$ cat config.mk
export PLATFORM = ihp-sg13g2
export DESIGN_NAME = ttc_trigger_sequencer
export DESIGN_NICKNAME = d
export VERILOG_FILES = /design/src/rtl/ttc_trigger_sequencer.sv
export SDC_FILE = /design/constraint.sdc
export NUM_CORES = 2
export LEC_CHECK = 0
export ABC_AREA = 1
export BUFFER_PORTS_ARGS = -buffer_cell sg13g2_buf_4
export CAP_MARGIN = 20
export CORE_MARGIN = 30
export CORE_UTILIZATION = 40
export DETAILED_ROUTE_END_ITERATION = 16
export GPL_TIMING_DRIVEN = 0
export HOLD_SLACK_MARGIN = 0.02
export PLACE_DENSITY = 0.63
export SYNTH_ARGS = -nofsm -noshare
export SYNTH_HDL_FRONTEND = slang
export SYNTH_SLANG_ARGS = --single-unit
$ cat constraint.sdc
create_clock -name clk -period 2.6 [get_ports clk]
set_clock_uncertainty 0.05 [all_clocks]
set_input_delay 0.52 -clock clk [delete_from_list [all_inputs] [get_ports clk]]
set_output_delay 0.52 -clock clk [all_outputs]
set_load 0.01 [all_outputs]
$ cat src/rtl/ttc_trigger_sequencer.sv
// TTC Channel A trigger sequencer: numbers and time-stamps triggers, applies dead time and
// fill-type filtering, and queues records in a first-word fall-through FIFO.
module ttc_trigger_sequencer #(
  parameter int FIFO_DEPTH = 16,
  parameter int DEADTIME   = 4,
  parameter int NUM_WIDTH  = 24,
  parameter int TS_WIDTH   = 44
) (
  input  logic                 clk,
  input  logic                 reset_n,
  input  logic                 trigger,
  input  logic [2:0]           fill_type,
  input  logic                 accept_pulse_triggers,
  input  logic                 reset_trig_num,
  input  logic                 reset_trig_timestamp,
  input  logic                 rec_ready,
  output logic                 rec_valid,
  output logic [NUM_WIDTH-1:0] rec_num,
  output logic [TS_WIDTH-1:0]  rec_timestamp,
  output logic [2:0]           rec_fill_type,
  output logic                 busy,
  output logic [15:0]          dead_drop_count,
  output logic [31:0]          overflow_count,
  input  logic [31:0]          thres_overflow,
  output logic                 error_overflow
);
  localparam int AW    = $clog2(FIFO_DEPTH);
  localparam int CNT_W = (DEADTIME > 1) ? $clog2(DEADTIME) : 1;
  localparam logic [CNT_W-1:0] CNT_INIT = CNT_W'((DEADTIME > 0) ? DEADTIME - 1 : 0);
  localparam logic [AW:0]      FULL_CNT = (AW+1)'(FIFO_DEPTH);

  typedef enum logic {IDLE, DEAD} state_t;
  typedef struct packed {
    logic [NUM_WIDTH-1:0] num;
    logic [TS_WIDTH-1:0]  ts;
    logic [2:0]           ft;
  } rec_t;

  state_t               state_q, state_d;
  logic [CNT_W-1:0]     cnt_q, cnt_d;
  logic [TS_WIDTH-1:0]  ts_q, ts_d;
  logic [NUM_WIDTH-1:0] tn_q, tn_d;
  logic [15:0]          dead_drop_q, dead_drop_d;
  logic [31:0]          overflow_q, overflow_d;
  logic [AW-1:0]        wr_ptr_q, wr_ptr_d, rd_ptr_q, rd_ptr_d;
  logic [AW:0]          count_q, count_d;
  rec_t                 mem_q [FIFO_DEPTH];
  rec_t                 new_rec, head;
  logic                 fill_ok, idle, full, accept, drop_dead, drop_ovf, push, pop;

  always_comb begin
    fill_ok   = (fill_type == 3'b001) || (fill_type == 3'b010) || (fill_type == 3'b011) ||
                (fill_type == 3'b100 && accept_pulse_triggers);
    idle      = (state_q == IDLE);
    // full is taken from the registered occupancy, i.e. before this cycle's pop
    full      = (count_q == FULL_CNT);
    accept    = trigger && idle && fill_ok && !full;
    drop_dead = trigger && !(idle && fill_ok);
    drop_ovf  = trigger && idle && fill_ok && full;
    rec_valid = (count_q != '0);
    pop       = rec_valid && rec_ready;
    push      = accept;

    new_rec.num = reset_trig_num ? NUM_WIDTH'(1) : tn_q + NUM_WIDTH'(1);
    new_rec.ts  = reset_trig_timestamp ? '0 : ts_q;
    new_rec.ft  = fill_type;

    ts_d = reset_trig_timestamp ? '0 : ts_q + TS_WIDTH'(1);
    tn_d = tn_q;
    if (accept)              tn_d = new_rec.num;
    else if (reset_trig_num) tn_d = '0;

    dead_drop_d = (drop_dead && dead_drop_q != '1) ? dead_drop_q + 16'd1 : dead_drop_q;
    overflow_d  = (drop_ovf && overflow_q != '1) ? overflow_q + 32'd1 : overflow_q;

    state_d = state_q;
    cnt_d   = cnt_q;
    case (state_q)
      IDLE: if (accept && DEADTIME > 0) begin
        state_d = DEAD;
        cnt_d   = CNT_INIT;
      end
      DEAD: if (cnt_q == '0) state_d = IDLE;
            else             cnt_d   = cnt_q - CNT_W'(1);
      default: state_d = IDLE;
    endcase

    wr_ptr_d = push ? wr_ptr_q + AW'(1) : wr_ptr_q;
    rd_ptr_d = pop  ? rd_ptr_q + AW'(1) : rd_ptr_q;
    count_d  = count_q;
    if (push && !pop)      count_d = count_q + (AW+1)'(1);
    else if (pop && !push) count_d = count_q - (AW+1)'(1);
  end

  always_ff @(posedge clk or negedge reset_n) begin
    if (!reset_n) begin
      state_q     <= IDLE;
      cnt_q       <= '0;
      ts_q        <= '0;
      tn_q        <= '0;
      dead_drop_q <= '0;
      overflow_q  <= '0;
      wr_ptr_q    <= '0;
      rd_ptr_q    <= '0;
      count_q     <= '0;
    end else begin
      state_q     <= state_d;
      cnt_q       <= cnt_d;
      ts_q        <= ts_d;
      tn_q        <= tn_d;
      dead_drop_q <= dead_drop_d;
      overflow_q  <= overflow_d;
      wr_ptr_q    <= wr_ptr_d;
      rd_ptr_q    <= rd_ptr_d;
      count_q     <= count_d;
    end
  end

  always_ff @(posedge clk) begin
    if (push) mem_q[wr_ptr_q] <= new_rec;
  end

  // Storage is not reset, so the head is masked to keep rec_* at zero when empty
  always_comb begin
    head           = rec_valid ? mem_q[rd_ptr_q] : '0;
    rec_num        = head.num;
    rec_timestamp  = head.ts;
    rec_fill_type  = head.ft;
    busy           = (state_q == DEAD);
    dead_drop_count = dead_drop_q;
    overflow_count  = overflow_q;
    error_overflow  = (overflow_q > thres_overflow);
  end
endmodule

==> out/qor.txt <==
Crit. End Element: register
fin worst setup slack: -35.0 ps
critical-path cell list: buf_1 > buf_1 > buf_1 > buf_1 > buf_1 > nor2_1 > buf_1 > buf_1 > buf_1 > mux2_1
WP data required: 2860 ps
Multi-input gate area: 0.0411 sq mm
final wirelength: 386000 microns
sequential-to-total area share from yosys stat: 0.568
Top-Level Pins: 164
final setup vio count: 17
Slew @ Worst Pin: 547 ps
DR WL/cell: 45.4 microns
total vias in the final route: 56100
cell mode on critical path: buf_1
vias in the first global route: 53400
hpwl dp: 296000 microns
storage element area: 0.0621 sq mm
Final Max Tran Viols: 0
Yosys warning count: 1
initial antenna violation count: 2
Die ar.: 0.340 sq mm
Placed Cells: 8124
TritonCTS buffer count: 208
CP startpoint kind: input port
DRT Pass-1 Iters: 5
ANT cells: 0
WL Metal2: 168000 microns
RSZ-0062 raised after global routing: true
number of library cell types mapped by synthesis: 33
P&R area growth vs syn: 30.2%
Hold Fails Final Rpt: 0
drt first-iter violations: 5108
crit-path max FO: 8
commonest non-fill, non-tap cell in the layout: dfrbpq_1
GR Overflow Total: 0
max-fanout violation count: 1
Data arrival, critical path: 2900 ps
fillers: 14700
largest net degree at the start of global routing: 17
post-route insts no fill: 8515
CTS Root Cell: buf_16
DR WL Metal3: 175000 microns
Max H-tree Level: 5
PD cells: 536 mW/mm^2
most frequent cells in the layout: dfrbpq_1 (1255), tiehi (1136), a21oi_1 (811)
flops & latches, synth: 1268
Crit path largest cell delay: 390 ps
drt drc: 0
final worst-path cycle share: 1.01
Total GRT Usage: 0.142
first-pass GRT wire length: 515000 microns
Starting Density: 0.401
clock sink count: 1268
leakage power: 9190 nW
cell family with most CP delay: buffers and inverters
Final Util: 0.523
IO Port Bufs: 161
Clock Path Buffers: 4
Tmin final: 2640 ps
Crit-path slowest cell: buf_1
share of layout cells above drive strength 1: 0.136
Max IR drop VDD: 23.6 mV
Metal4 wire length: 40000 microns
vias per cell: 6.59
Tapcell Cnt: 0
Worst-path clk slew: 30 ps
WP buf/inv: 8
Post-DRT Antenna Nets: 0
Max Cap Viol: 0
Final #Nets: 8557
failing checks: max-fanout violations, negative setup slack
relative slew slack: 0.782
Chip Width: 583 microns
Synth Instances: 6334
core area: 0.272 sq mm
Post-CTS Hold Buffers: 0
FP Rows: 138
synthesized area: 0.109 sq mm
min-delay worst type: reg2reg
die height: 583 microns
total power: 76.2 mW
Final Wtd Congestion: 0.507
Fmax achieved: 380 MHz
outcome: complete, but fails checks
Avg Cell Area, Syn: 17.3 sq um
crit path kind: in2reg
worst skew pair latency: 440 ps
CTS tree: built
[report_power, final]
group | switching, mW | internal (mW)
Sequential | 0.968 | 30.9
Clock | 6.35 | 11.7
Combinational | 15.8 | 10.5
[path summary, 6_finish.rpt]
check,start,to,slack (ps),cells after the start
worst max-delay path,reset_trig_timestamp,mem_q[7][46],-40,10
worst min-delay path,mem_q[10][4],mem_q[10][4],240,2
worst max register to register,ts_q[0],ts_q[38],0,20
worst min register to register,mem_q[10][4],mem_q[10][4],240,2
max in group asynchronous,reset_n,overflow_count[11],730,6
min in group asynchronous,reset_n,tn_q[17],770,3
[kinds of logic (layout without fill, tap and decap cells)]
| logic type | Yosys count | count (layout) | synth area share |
|---|---|---|---|
| AOI/OAI and AO/OA | 1511 | 1511 | 0.128 |
| xor gates and xnor gates | 53 | 53 | 0.00703 |
| buffers and inverters | 1015 | 2061 | 0.0631 |
| DFF | 1268 | 1268 | 0.568 |
| muxes | 527 | 527 | 0.0874 |
| other | 1 | 1136 | 0.0000664 |
| and+or+nand+nor | 1959 | 1959 | 0.147 |
[final cells by class]
type,count,share of cell area
Sequential cell,1268,0.436
Multi-Input combinational cell,4050,0.289
Timing Repair Buffer,853,0.0845
Clock buffer,209,0.0666
Tie cell,1136,0.0579
Buffer,611,0.0503
Inverter,387,0.0151
Clock inverter,1,0.0000765
[sequential cells by signal (all words and copies together) (netlist names)]
register,flops
mem_q,1136
ts_q,44
overflow_count,32
tn_q,24
dead_drop_count,16
count_q,5
rd_ptr_q,4
wr_ptr_q,4
cnt_q,2
busy,1
[Yosys cell counts]
library cell / n / area (sq um)
a21o_1: 5 / 63.5
a21oi_1: 910 / 8260
a21oi_2: 1 / 14.5
a221oi_1: 10 / 145
a22oi_1: 109 / 1180
and2_1: 10 / 90.7
and3_1: 3 / 38.1
buf_1: 600 / 4350
buf_2: 11 / 99.8
buf_4: 7 / 102
buf_8: 10 / 236
dfrbpq_1: 1268 / 62100
inv_1: 385 / 2100
inv_2: 2 / 14.5
mux2_1: 527 / 9560
nand2_1: 543 / 3940
nand2_2: 11 / 120
nand2b_1: 157 / 1420
nand3_1: 530 / 4810
nand3b_1: 10 / 127
nand4_1: 20 / 218
nor2_1: 560 / 4060
nor2_2: 8 / 87.1
nor2b_1: 27 / 245
nor2b_2: 4 / 50.8
nor3_1: 56 / 508
nor3_2: 14 / 229
nor4_1: 5 / 54.4
nor4_2: 1 / 21.8
o21ai_1: 476 / 4320
tiehi: 1 / 7.26
xnor2_1: 47 / 682
xor2_1: 6 / 87.1
[worst register-to-register path, delay by kind of cell (launching register included)]
kind | cells | stage delay [ps]
simple gates | 15 | 1690
flops | 1 | 190
buf+inv | 4 | 440
compound gates | 1 | 100
[repair_timing]
action	in CTS	in global routing
endpoints found under the setup margin	491	767
pin swaps	69	161
setup buffers	111	109
resized for setup	851	545
hold endpoints to repair	0	0
[metal layers]
layer / part of all wire / GRT usage
Metal5: 0.010 / 0.00329
Metal4: 0.10 / 0.0277
Metal3: 0.45 / 0.237
Metal2: 0.43 / 0.310
[per-stage QoR]
stage          setup WS (ps)  cell area [sq um]  TNS [ps]  hold slack, ps
3_3_place_gp            -748             120000   -255100             226
4_1_cts                -46.3             138000      -171             231
6_report               -35.0             142000      -329             236
2_1_floorplan            422             118000         0             212
3_5_place_dp           -1170             124000   -462880             230
5_1_grt                 -113             142000     -4770             226
Power figures use the tool's default switching activity.
